--- src/rtl/adder_share_arbiter.sv ---
`default_nettype none
// ============================================================================
// Module   : adder_share_arbiter (plus helper adder_top)
// Purpose  : Round-robin sharing of one ripple adder between NREQ requesters,
//            with valid/ready request ports and a tagged response channel.
// Revision : 1.0 - initial release
// ============================================================================

// ----------------------------------------------------------------------------
// adder_top: (WIDTH+1)-bit ripple-carry adder. Operands arrive zero-extended,
// so the (WIDTH+1)-bit sum is exact and its MSB is the carry-out of A+B.
// ----------------------------------------------------------------------------
module adder_top #(
  parameter int WIDTH = 16
) (
  input  logic [WIDTH:0] i_a,
  input  logic [WIDTH:0] i_b,
  output logic [WIDTH:0] o_sum
);

  logic [WIDTH:0] w_carry;

  assign w_carry[0] = 1'b0;

  generate
    for (genvar gi = 0; gi <= WIDTH; gi++) begin : g_fa
      assign o_sum[gi] = i_a[gi] ^ i_b[gi] ^ w_carry[gi];
      // The carry out of the top bit is never needed (it is always zero).
      if (gi < WIDTH) begin : g_carry
        assign w_carry[gi+1] = (i_a[gi] & i_b[gi]) |
                               (w_carry[gi] & (i_a[gi] ^ i_b[gi]));
      end
    end
  endgenerate

endmodule

// ----------------------------------------------------------------------------
// adder_share_arbiter
// ----------------------------------------------------------------------------
module adder_share_arbiter #(
  parameter int WIDTH = 16,
  parameter int NREQ  = 4
) (
  input  logic                    clk,
  input  logic                    rst_n,
  input  logic [NREQ-1:0]         req_valid,
  output logic [NREQ-1:0]         req_ready,
  input  logic [NREQ*WIDTH-1:0]   req_data_A,
  input  logic [NREQ*WIDTH-1:0]   req_data_B,
  output logic                    resp_valid,
  input  logic                    resp_ready,
  output logic [WIDTH:0]          resp_result,
  output logic [$clog2(NREQ)-1:0] resp_id
);

  localparam int ID_W = $clog2(NREQ);

  typedef enum logic [1:0] {
    S_IDLE = 2'd0,
    S_CALC = 2'd1,
    S_RESP = 2'd2
  } state_t;

  state_t          r_state;
  logic [ID_W-1:0] r_rr_ptr;
  logic [ID_W-1:0] r_id;
  logic [WIDTH:0]  r_op_a;
  logic [WIDTH:0]  r_op_b;

  logic            w_can_grant;
  logic            w_any;
  logic            w_accept;
  logic [ID_W-1:0] w_grant;
  logic [ID_W-1:0] w_grant_nxt;
  logic [WIDTH-1:0] w_sel_a;
  logic [WIDTH-1:0] w_sel_b;
  logic [WIDTH:0]  w_sum;

  // A new request may be taken when idle, or when the held response is being
  // consumed this very cycle (keeps the 2-cycle issue rate).
  assign w_can_grant = (r_state == S_IDLE) || ((r_state == S_RESP) && resp_ready);
  assign w_accept    = w_can_grant && w_any;

  // Round-robin search: scan from r_rr_ptr upward with wrap. The scan runs
  // from the farthest offset down so the nearest valid index wins.
  always_comb begin
    int unsigned idx;
    idx     = 0;
    w_grant = '0;
    w_any   = 1'b0;
    for (int k = NREQ - 1; k >= 0; k--) begin
      idx = 32'(r_rr_ptr) + 32'(k);
      if (idx >= 32'(NREQ)) begin
        idx = idx - 32'(NREQ);
      end
      if (req_valid[idx]) begin
        w_grant = idx[ID_W-1:0];
        w_any   = 1'b1;
      end
    end
  end

  // One-hot ready toward the granted requester only.
  always_comb begin
    req_ready = '0;
    if (w_accept) begin
      req_ready[w_grant] = 1'b1;
    end
  end

  // Pointer advance after a grant, wrapping at NREQ (NREQ need not be 2^n).
  assign w_grant_nxt = (w_grant == ID_W'(NREQ - 1)) ? '0 : w_grant + 1'b1;

  assign w_sel_a = req_data_A[32'(w_grant)*WIDTH +: WIDTH];
  assign w_sel_b = req_data_B[32'(w_grant)*WIDTH +: WIDTH];

  adder_top #(
    .WIDTH (WIDTH)
  ) u_adder (
    .i_a   (r_op_a),
    .i_b   (r_op_b),
    .o_sum (w_sum)
  );

  // Sequencer: accept -> CALC (operands registered) -> RESP (result held).
  always_ff @(posedge clk or negedge rst_n) begin
    if (!rst_n) begin
      r_state     <= S_IDLE;
      r_rr_ptr    <= '0;
      r_id        <= '0;
      r_op_a      <= '0;
      r_op_b      <= '0;
      resp_valid  <= 1'b0;
      resp_result <= '0;
      resp_id     <= '0;
    end else begin
      case (r_state)
        S_IDLE: begin
          if (w_accept) begin
            r_op_a   <= {1'b0, w_sel_a};
            r_op_b   <= {1'b0, w_sel_b};
            r_id     <= w_grant;
            r_rr_ptr <= w_grant_nxt;
            r_state  <= S_CALC;
          end
        end
        S_CALC: begin
          resp_result <= w_sum;
          resp_id     <= r_id;
          resp_valid  <= 1'b1;
          r_state     <= S_RESP;
        end
        S_RESP: begin
          if (resp_ready) begin
            resp_valid <= 1'b0;
            if (w_accept) begin
              r_op_a   <= {1'b0, w_sel_a};
              r_op_b   <= {1'b0, w_sel_b};
              r_id     <= w_grant;
              r_rr_ptr <= w_grant_nxt;
              r_state  <= S_CALC;
            end else begin
              r_state  <= S_IDLE;
            end
          end
        end
        default: begin
          r_state    <= S_IDLE;
          resp_valid <= 1'b0;
        end
      endcase
    end
  end

endmodule

`default_nettype wire

--- config.mk ---
export PLATFORM = asap7
export DESIGN_NAME = adder_share_arbiter
export DESIGN_NICKNAME = d
export VERILOG_FILES = /design/src/rtl/adder_share_arbiter.sv
export SDC_FILE = /design/constraint.sdc
export NUM_CORES = 1
export LEC_CHECK = 0
export BUFFER_PORTS_ARGS = -buffer_cell BUFx2_ASAP7_75t_R
export CAP_MARGIN = 15
export CORE_ASPECT_RATIO = 1.25
export CORE_MARGIN = 1.2
export CORE_UTILIZATION = 52
export CORNER = BC
export DETAILED_ROUTE_END_ITERATION = 6
export PLACE_DENSITY = 0.83
export SYNTH_ARGS = -nofsm -noshare
export SYNTH_HDL_FRONTEND = slang
export SYNTH_SLANG_ARGS = --single-unit
--- constraint.sdc ---
# times in ps, capacitances in fF
create_clock -name clk -period 664 [get_ports clk]
set_input_delay 33.2 -clock clk [delete_from_list [all_inputs] [get_ports clk]]
set_output_delay 33.2 -clock clk [all_outputs]
set_load 3 [all_outputs]
# ---- Word level (Yosys, flattened, before mapping)
# Index checks and enable logic that the tools add are counted.
dict set report classes {
  addsub 8
  n_lt_le_gt_ge 10
  eq_ne 5
  shift 2
  muxes 42
  bitwise_logic 80
  reduce_logical 9
}
# operator n
set ops {}
lappend ops {{less-than comparator 32 x 3 -> 1 bit (second input constant)} 4}
lappend ops {{two-way mux 32 bit} 4}
lappend ops {{variable part select 64 x 7 -> 16 bit} 2}
lappend ops {{two-way mux 17 bit} 4}
lappend ops {{one-hot mux 17 bit (2 select lines)} 2}
lappend ops {{XOR 1 bit} 33}
lappend ops {{bitwise AND 1 bit} 31}
lappend ops {{two-way mux 2 bit} 11}
lappend ops {{OR 1 bit} 15}
lappend ops {{subtractor 3 x 3 -> 4 bit (second input constant)} 3}
lappend ops {{two-way mux 1 bit} 11}
lappend ops {{greater-or-equal comparator 3 bit (second input constant)} 3}
lappend ops {{binary-select mux 1 bit (select 2 bit)} 4}
lappend ops {{one-hot mux 2 bit (2 select lines)} 2}
lappend ops {{adder 2 x 2 -> 3 bit (second input constant)} 2}
lappend ops {{one-hot mux 2 bit (3 select lines)} 1}
lappend ops {{AND reduction 2 bit} 3}
lappend ops {{equality test 2 bit (second input constant)} 2}
lappend ops {{two-way mux 4 bit} 1}
lappend ops {{inequality test 2 bit (second input constant)} 2}
lappend ops {{subtractor 2 x 3 -> 4 bit (second input constant)} 1}
lappend ops {{adder 2 x 1 -> 3 bit (second input constant)} 1}
lappend ops {{greater-or-equal comparator 2 x 3 -> 1 bit (second input constant)} 1}
lappend ops {{logical AND 1 bit} 3}
lappend ops {{10 further kinds} 10}
dict set report word_totals {
  reg_bits 60
  output_inout_bits 24
  elab_cells 164
}

# ---- Depth between registers and ports, before layout
# Gate-level depths: netlist of the first run.
dict set report depth {
  depth_word 32
  mapped_depth 32
  depth_no_buf 32
}

# ---- By module
# Synthesis of the first run repeated with hierarchy kept, for this count alone.
dict set report unflattened {
  hier_cells 421
  hier_area_um2 54.792
}
# module n_inst cells_each area_per_inst_um2 seq_area_each_um2
set by_module_without_submodules {}
lappend by_module_without_submodules {adder_share_arbiter 1 373 49.864 21.987}
lappend by_module_without_submodules {adder_top 1 48 4.928 0.000}

# ---- Worst setup path after synthesis of the first run
# Ideal clock, no wire load.
dict set report synth_timing {
  kind {reg2reg}
  from {register r_op_b[0]}
  to {register resp_result[15]}
  t_arrival_ps 500.8
  setup_slack_ps 148.0
  stages_incl_launch_ff 33
  n_path_buf 0
  synth_period_minus_slack_ps 516.0
  path_cell_list {DFFASRHQNx1 -> NOR2x1 -> FAx1 -> INVx1 -> FAx1 -> INVx1 -> FAx1 -> INVx1 -> FAx1 -> INVx1 -> FAx1 -> INVx1 -> FAx1 -> INVx1 -> FAx1 -> INVx1 -> FAx1 -> INVx1 -> FAx1 -> INVx1 -> FAx1 -> INVx1 -> FAx1 -> INVx1 -> FAx1 -> INVx1 -> FAx1 -> INVx1 -> FAx1 -> INVx1 -> FAx1 -> AND3x1 -> AOI21x1}
}
dict set report synth_between {
  elab_chain_cells 30
}
# element line_no
set synth_rtl {}
lappend synth_rtl {{from (decl)} 69} ;# logic [WIDTH:0] r_op_b;
lappend synth_rtl {{from (signal assigned)} 142} ;# r_op_b <= {1'b0, w_sel_b};
lappend synth_rtl {{from (signal assigned)} 159} ;# r_op_b <= {1'b0, w_sel_b};
lappend synth_rtl {{bitwise AND 1 bit} 30} ;# assign w_carry[gi+1] = (i_a[gi] & i_b[gi]) |
lappend synth_rtl {{bitwise AND 1 bit} 31} ;# (w_carry[gi] & (i_a[gi] ^ i_b[gi]));
lappend synth_rtl {{OR 1 bit} 30}
lappend synth_rtl {{bitwise AND 1 bit} 31}
lappend synth_rtl {{OR 1 bit} 30}
lappend synth_rtl {{bitwise AND 1 bit} 31}
lappend synth_rtl {{OR 1 bit} 30}
lappend synth_rtl {{bitwise AND 1 bit} 31}
lappend synth_rtl {{[14 not listed]} --}
lappend synth_rtl {{OR 1 bit} 30}
lappend synth_rtl {{bitwise AND 1 bit} 31}
lappend synth_rtl {{OR 1 bit} 30}
lappend synth_rtl {{bitwise AND 1 bit} 31}
lappend synth_rtl {{OR 1 bit} 30}
lappend synth_rtl {{bitwise AND 1 bit} 31}
lappend synth_rtl {{OR 1 bit} 30}
lappend synth_rtl {{XOR 1 bit} 27} ;# assign o_sum[gi] = i_a[gi] ^ i_b[gi] ^ w_carry[gi];
lappend synth_rtl {{to (signal assigned)} 149} ;# resp_result <= w_sum;
lappend synth_rtl {{to (decl)} 53} ;# output logic [WIDTH:0] resp_result,
# No other way between the ends.
# A chain may end at the register's enable or synchronous reset.

# ---- Worst setup path in the final report of the first run
dict set report layout_timing {
  from {register r_op_a[0]}
  to {register resp_result[15]}
}
dict set report layout_between {
  elab_chain_cells 30
}
# element line_no
set layout_rtl {}
lappend layout_rtl {{from (decl)} 68} ;# logic [WIDTH:0] r_op_a;
lappend layout_rtl {{from (signal assigned)} 141} ;# r_op_a <= {1'b0, w_sel_a};
lappend layout_rtl {{from (signal assigned)} 158} ;# r_op_a <= {1'b0, w_sel_a};
lappend layout_rtl {{bitwise AND 1 bit} 30}
lappend layout_rtl {{bitwise AND 1 bit} 31}
lappend layout_rtl {{OR 1 bit} 30}
lappend layout_rtl {{bitwise AND 1 bit} 31}
lappend layout_rtl {{OR 1 bit} 30}
lappend layout_rtl {{bitwise AND 1 bit} 31}
lappend layout_rtl {{OR 1 bit} 30}
lappend layout_rtl {{bitwise AND 1 bit} 31}
lappend layout_rtl {{[14 not listed]} --}
lappend layout_rtl {{OR 1 bit} 30}
lappend layout_rtl {{bitwise AND 1 bit} 31}
lappend layout_rtl {{OR 1 bit} 30}
lappend layout_rtl {{bitwise AND 1 bit} 31}
lappend layout_rtl {{OR 1 bit} 30}
lappend layout_rtl {{bitwise AND 1 bit} 31}
lappend layout_rtl {{OR 1 bit} 30}
lappend layout_rtl {{XOR 1 bit} 27}
# No other way between the ends.

==> results of run 1 <==
cells in the final DEF, fill, tap and decap left out:
cell / instances
AND2x2_ASAP7_75t_R: 85
AND2x4_ASAP7_75t_R: 2
AND3x1_ASAP7_75t_R: 21
AND4x1_ASAP7_75t_R: 13
AO21x1_ASAP7_75t_R: 57
AO221x1_ASAP7_75t_R: 24
AOI21x1_ASAP7_75t_R: 17
AOI221x1_ASAP7_75t_R: 1
BUFx2_ASAP7_75t_R: 166
BUFx3_ASAP7_75t_R: 1
BUFx4_ASAP7_75t_R: 9
BUFx8_ASAP7_75t_R: 1
DFFASRHQNx1_ASAP7_75t_R: 58
FAx1_ASAP7_75t_R: 15
INVx1_ASAP7_75t_R: 73
INVx3_ASAP7_75t_R: 1
NAND2x1_ASAP7_75t_R: 3
NAND2x2_ASAP7_75t_R: 1
NOR2x1_ASAP7_75t_R: 2
OA211x2_ASAP7_75t_R: 5
OA21x2_ASAP7_75t_R: 25
OAI21x1_ASAP7_75t_R: 1
OR3x1_ASAP7_75t_R: 10
OR4x1_ASAP7_75t_R: 1
TIEHIx1_ASAP7_75t_R: 58
XNOR2x2_ASAP7_75t_R: 1
XOR2x2_ASAP7_75t_R: 1
per-stage QoR:
stage	power [mW]	instance area (um^2)	util, %	hold WS, ps	setup WS [ps]
after floorplan	0.799	60.1	-	16.3	148
after global placement	0.868	71.7	66.1	39.3	131
after detailed placement	0.878	71.7	66.1	39.8	110
after CTS	0.966	73.1	67.4	0.637	107
after global routing	1.00	73.3	67.6	4.15	76.6
final	0.964	73.3	67.6	5.54	109
registers in the layout, summed over array words and instances, names as in the netlist:
signal	cells
r_rr_ptr	2
resp_valid	1
r_id	2
r_op_a	16
r_state	2
resp_result	17
resp_id	2
r_op_b	16
routing by layer:
layer,track usage (%),wire length [um]
M5,5.54,118
M4,4.21,182
M3,20.3,675
M7,0,0
M6,0,0
M2,20.8,419
final cells by class:
cell class,instances,area share [%]
clock buffer,14,1.89
inverter,74,4.45
multi-input combinational,285,40.6
sequential,58,30.0
tap,86,3.42
tie,58,3.46
timing repair buffer,163,16.2
cells in the mapped netlist, drive strengths merged:
master,n
AND3,21
NOR2,2
XNOR2,1
AND2,87
OA21,25
OA211,5
AOI221,1
FA,15
BUF,30
AOI21,17
AO21,57
DFFASRHQN,58
AO221,24
OAI21,1
OR3,10
TIEHI,1
AND4,13
XOR2,1
OR4,1
INV,74
NAND2,4
path summary, 6_finish.rpt:
kind                       cells after the start  slack (ps)            from              end
setup reg to reg                              32         109       r_op_a[0]  resp_result[15]
min in group asynchronous                      1          23           rst_n       r_op_b[10]
setup / recovery                              32         109       r_op_a[0]  resp_result[15]
hold / removal                                 3           6      resp_ready       r_state[1]
max in group asynchronous                      1         598           rst_n       r_op_a[11]
hold reg to reg                                1          40  resp_result[2]   resp_result[2]
where the power goes:
group          internal [mW]  switching [mW]  total (mW)
clock network         0.0466          0.0433      0.0899
logic                  0.286           0.313       0.599
registers              0.234          0.0410       0.275
total                  0.567           0.397       0.964
kinds of logic (layout without fill, tap and decap cells):
group                      after synthesis  after routing  synth area share, %
and+or+nand+nor                        138            138                 21.6
AOI/OAI and AO/OA                      130            130                 24.2
other                                    1             58               0.0759
buffers and inverters                  104            251                 10.1
DFF                                     58             58                 38.2
xor gates and xnor gates                 2              2                0.557
adders and majority gates               15             15                 5.31
tightest hold or removal path, cell delays in order:
cell	delay, ps
BUFx2_ASAP7_75t_R	12
OR3x1_ASAP7_75t_R	12
NAND2x1_ASAP7_75t_R	5
timing repair:
item	CTS	global route
hold endpoints to repair	1	3
setup buffers	0	0
hold buffers	1	3
==> reports/qor_table.md, run 1 <==
| Item | Value |
| --- | --- |
| Post-route insts no fill | 738 |
| Die Footprint | 167 um^2 |
| Most numerous cell on the critical path | FAx1_ASAP7_75t_R |
| Worst setup SP type | flop |
| Overall die width | 11.8 um |
| Arrival time of data at the critical path endpoint | 585 ps |
| Top Ports | 159 |
| First-pass iteration count of the detailed router | 4 |
| Buffers on Ports | 158 |
| Maxcap violations | 0 |
| Count of unique library cells instantiated by Yosys | 27 |
| Number of buffer and inverter instances along the worst setup path | 14 |
| Post-synthesis sequential area ratio | 38.2% |
| WL per Instance | 1.89 um |
| Area used by multi-input combinational logic | 29.8 um^2 |
| Vias per cell | 6.43 |
| Storage element area | 22.0 um^2 |
| Summed negative setup slack over all endpoints | 0 ps |
| CTS clk-pin slew, worst paths | 14 ps |
| N_diodes | 0 |
| Clock Latency Late Sink | 44 ps |
| Maximum fanout along the worst path | 3 |
| Number of fill cells in the layout | 589 |
| HPWL reported at the end of detailed placement | 1140 um |
| Area of the placeable core | 108 um^2 |
| CTS tree | built |
| Final count of pins violating max slew | 0 |
| Fmax achieved | 1.80 GHz |
| Synth Cell Area | 57.6 um^2 |
| Clock sink count | 58 |
| Worst voltage drop across the vdd grid | 0.00461 V |
| Global-route usage over all layers | 10.3% |
| Leakage | 38.8 nW |
| Final worst clock skew | 2.30 ps |
| Wire length of the first global-routing pass | 2210 um |
| Worst-case clock buffer depth | 2 |
| Number of clock buffers inserted by TritonCTS | 9 |
| Synth warn | 1 |
| Number of levels the H-tree was split into | 3 |
| Category of the worst setup path capture point | flop |
| RSZ-0062 raised after global routing | false |
| DRC violation count after routing | 0 |
| Clock period minus final worst setup slack | 555 ps |
| Hold violation count in the final report | 0 |
| Slew Limit Headroom | 13.3% |
| Post-synthesis average cell area | 0.129 um^2 |
| Number of cell rows | 43 |
| Area delta synth->final | 27.3% |
| Share of the cycle needed by the critical path after routing | 83.6% |
| Die Y-Extent | 14.2 um |
| CP max stage delay | 50 ps |
| Final setup vio count | 0 |
| Clk Tree Root Cell | BUFx4_ASAP7_75t_R |
| Outcome | finished clean |
| Total overflow reported by the global router | 0 |
| Maximum number of pins on one net before global-route repair | 59 |
| Number of nets at the end of the flow | 799 |
| Crit path kind | flop to flop |
| Total wire length after detailed routing | 1400 um |
| Number of placed cells counting well taps | 720 |
| Post-synth top area share | 38.2% |
| Worst EP required | 694 ps |
| Path class of the lowest-slack min-delay path | primary input to flop |
| CP max stage cell | DFFASRHQNx1_ASAP7_75t_R |
| Most area-consuming cells after synthesis | DFFASRHQNx1_ASAP7_75t_R 38%, AND2x2_ASAP7_75t_R 13%, AO21x1_ASAP7_75t_R 8.7% |
| Routability congestion estimate | 0.583 |
| Category of cells accounting for the largest share of critical-path delay | adder cells |
| Post-CTS sizing | 0 |
| Iteration-0 DRC Markers | 195 |
| Synthesized instance count | 448 |
| Antenna-violating nets left | 0 |
| Total power density per cell area | 13200 nW/um^2 |
| Layout cell share with drive strength beyond 1 | 45.7% |
| Cell taking the most area after synthesis | DFFASRHQNx1_ASAP7_75t_R |
| Seq cells post-synth | 58 |
| Measured slew at the worst slew-check pin | 278 ps |
| Number of global-route vias before repair | 4727 |
| Starting utilization of the core area | 53.1% |
| Routed via count | 4747 |
(Power assumes the default switching activity.)
==> run 2, diff against run 1 <==
==> constraint.sdc (replaced) <==
# times in ps, capacitances in fF
create_clock -name clk -period 540 [get_ports clk]
set_input_delay 27 -clock clk [delete_from_list [all_inputs] [get_ports clk]]
set_output_delay 27 -clock clk [all_outputs]
set_load 3 [all_outputs]
==> run 2 against run 1 <==
Effect of this change:
- the run now ends with negative setup slack unresolved
- global-route usage up 0.21 points
- via count up 0.53%
- sequential power up 23%
- first-iteration DRC count down 27%
- worst hold slack better by 0.25 ps
- cell count up 0.68%
- design area up 1.3%
- sequential cell count unchanged
- combinational power up 25%
- clock power up 70%
- core utilization up 0.89 points
- highest routed layer unchanged
==> reports/qor_table.md, run 2 (same netlist as run 1, synthesis figures left out) <==
| Item | Value | Change |
| --- | --- | --- |
| Commonest non-fill, non-tap cell in the layout | BUFx2_ASAP7_75t_R |  |
| Final worst clock skew | 2.62 ps | +0.313 ps |
| Post-layout total power | 1.24 mW | +28% |
| Worst-case clock buffer depth | 2 | unchanged |
| Final hold slack | 5.79 ps | +0.246 ps |
| Failing checks | negative setup slack |  |
| Path class of the lowest-slack min-delay path | primary input to flop |  |
| Post-CTS sizing | 0 | unchanged |
| Die Footprint | 167 um^2 | unchanged |
| WL per Instance | 1.94 um | +2.5% |
| Most numerous cell on the critical path | FAx1_ASAP7_75t_R |  |
| Number of global-route vias before repair | 4831 | +2.2% |
| Outcome | complete, but fails checks |  |
| Overall die width | 11.8 um | unchanged |
| Most used cells in the layout excluding fill and tap cells | 164 x BUFx2_ASAP7_75t_R, 85 x AND2x2_ASAP7_75t_R, 73 x INVx1_ASAP7_75t_R |  |
| Post-route insts no fill | 743 | +0.68% |
| CTS tree | built |  |
| Summed negative setup slack over all endpoints | -7.06 ps | -7.06 ps |
| Area of the placeable core | 108 um^2 | unchanged |
| Worst EP required | 570 ps | -124 ps |
| Clock sink count | 58 | unchanged |
| Starting utilization of the core area | 53.1% | unchanged |
| Largest register FFs | 17 | unchanged |
| Clk Tree Root Cell | BUFx4_ASAP7_75t_R |  |
| Share of the cycle needed by the critical path after routing | 101% | +18 points |
| Routability congestion estimate | 0.589 | +0.98% |
| Total power density per cell area | 16700 nW/um^2 | +27% |
| HPWL reported at the end of detailed placement | 1170 um | +2.4% |
| N_diodes | 0 | unchanged |
| Area used by multi-input combinational logic | 29.8 um^2 | unchanged |
| Arrival time of data at the critical path endpoint | 577 ps | -8 ps |
| Cell area after placement | 71.8 um^2 | +0.24% |
| Routed via count | 4772 | +0.53% |
| Final setup margin | -7.06 ps | -116 ps |
| Total overflow reported by the global router | 0 | unchanged |
| Area delta synth->final | 28.9% |  |
| Number of cell rows | 43 | unchanged |
| Number of placed cells counting well taps | 722 | +0.28% |
| Leakage | 39.7 nW | +2.4% |
| Category of the worst setup path capture point | flop |  |
| Final count of pins violating max slew | 0 | unchanged |
| DRC violation count after routing | 0 | unchanged |
| Total wire length after detailed routing | 1440 um | +3.2% |
| Global-route usage over all layers | 10.5% | +0.21 points |
| Worst voltage drop across the vdd grid | 0.00564 V | +22% |
| Iteration-0 DRC Markers | 142 | -27% |
| Measured slew at the worst slew-check pin | 284 ps | +5.99 ps |
| Worst setup SP type | flop |  |
| Worst setup timing slack at the placement stage | -4.57 ps | -114 ps |
| Number of buffers inserted to repair setup after CTS | 0 | unchanged |
| Number of nets at the end of the flow | 802 | +0.38% |
| Registers with the highest flip-flop counts | resp_result: 17 flops, r_op_a: 16 flops, r_op_b: 16 flops |  |
| Antenna-violating nets left | 0 | unchanged |
| Clock period minus final worst setup slack | 547 ps | -8.05 ps |
| Wire length of the first global-routing pass | 2250 um | +1.6% |
| Die Y-Extent | 14.2 um | unchanged |
| Maximum fanout along the worst path | 2 | -1 |
| First-pass iteration count of the detailed router | 4 | unchanged |
| CP max stage cell | DFFASRHQNx1_ASAP7_75t_R |  |
| Clock Latency Late Sink | 45 ps | about the same |
| Final standard cell area without fillers | 74.3 um^2 | +1.3% |
| Register name with the most flops | resp_result |  |
| Layout cell share with drive strength beyond 1 | 46.1% | +0.41 points |
| Slew Limit Headroom | 11.4% | -1.9 points |
| Maximum number of pins on one net before global-route repair | 59 | unchanged |
| Top Ports | 159 | unchanged |
| CP max stage delay | 45 ps | -5 ps |
| Number of clock buffers inserted by TritonCTS | 9 | unchanged |
| Buffers on Ports | 158 | unchanged |
| Fmax achieved | 1.83 GHz | +1.5% |
| Number of fill cells in the layout | 608 | +3.2% |
| Vias per cell | 6.42 | -0.15% |
| Storage element area | 22.0 um^2 | unchanged |
| CTS clk-pin slew, worst paths | 15 ps | about the same |
| Maxcap violations | 0 | unchanged |
| Core Util, Final | 68.5% | +0.89 points |
| Hold violation count in the final report | 0 | unchanged |
| RSZ-0062 raised after global routing | true |  |
| Final setup vio count | 1 | +1 |
| Crit path kind | flop to flop |  |
| Number of levels the H-tree was split into | 3 | unchanged |
==> run 2: cell count changes in the layout (fill, tap and decap cells not counted) <==
cell                previous run  this run
BUFx3_ASAP7_75t_R              1         3
BUFx2_ASAP7_75t_R            166       164
BUFx8_ASAP7_75t_R              1         5
BUFx12_ASAP7_75t_R             0         1
==> run 2: critical path, delay by kind of cell, from the launching register on <==
family                   cells  cell delay (ps)
AO/OA/AOI/OAI                1                9
adder cells (fa/ha/maj)     15              271
buffers and inverters       14              172
flip-flops                   1               45
AND/OR/NAND/NOR              2               32
==> run 2: final timing paths <==
kind	from	cells after the start	endpoint	slack, ps
worst min register to register	resp_result[2]	1	resp_result[2]	40
worst max-delay path	r_op_a[0]	32	resp_result[15]	-7
min in group asynchronous	rst_n	1	r_op_b[10]	15
worst max register to register	r_op_a[0]	32	resp_result[15]	-7
max in group asynchronous	rst_n	1	r_op_b[8]	480
worst min-delay path	req_data_A[9]	3	r_op_a[9]	6
==> run 2: timing repair <==
item	4_1_cts	5_1_grt
hold buffers	5	0
endpoints found under the hold margin	5	0
endpoints found under the setup margin	1	3
==> run 2: cell type report <==
cell class / count / share of cell area [%]
Tie cell: 58 / 3.41
Inverter: 74 / 4.40
Clock buffer: 16 / 2.83
Multi-Input combinational cell: 285 / 40.1
Tap cell: 86 / 3.38
Sequential cell: 58 / 29.6
Timing Repair Buffer: 166 / 16.3
==> run 2: routing by layer <==
metal | part of all wire (%) | wire length [um] | vias up | GRT usage [%]
M1 | - | - | 1807 | -
M2 | 29 | 422 | 2484 | 20.7
M3 | 50 | 718 | 378 | 21.8
M4 | 13 | 186 | 103 | 3.95
M5 | 7.8 | 112 | 0 | 5.22
M6 | 0 | 0 | 0 | 0
M7 | 0 | 0 | - | 0
==> run 2: where the power goes <==
part	internal [mW]	switching [mW]
registers	0.288	0.0494
clock network	0.0955	0.0576
logic	0.356	0.392
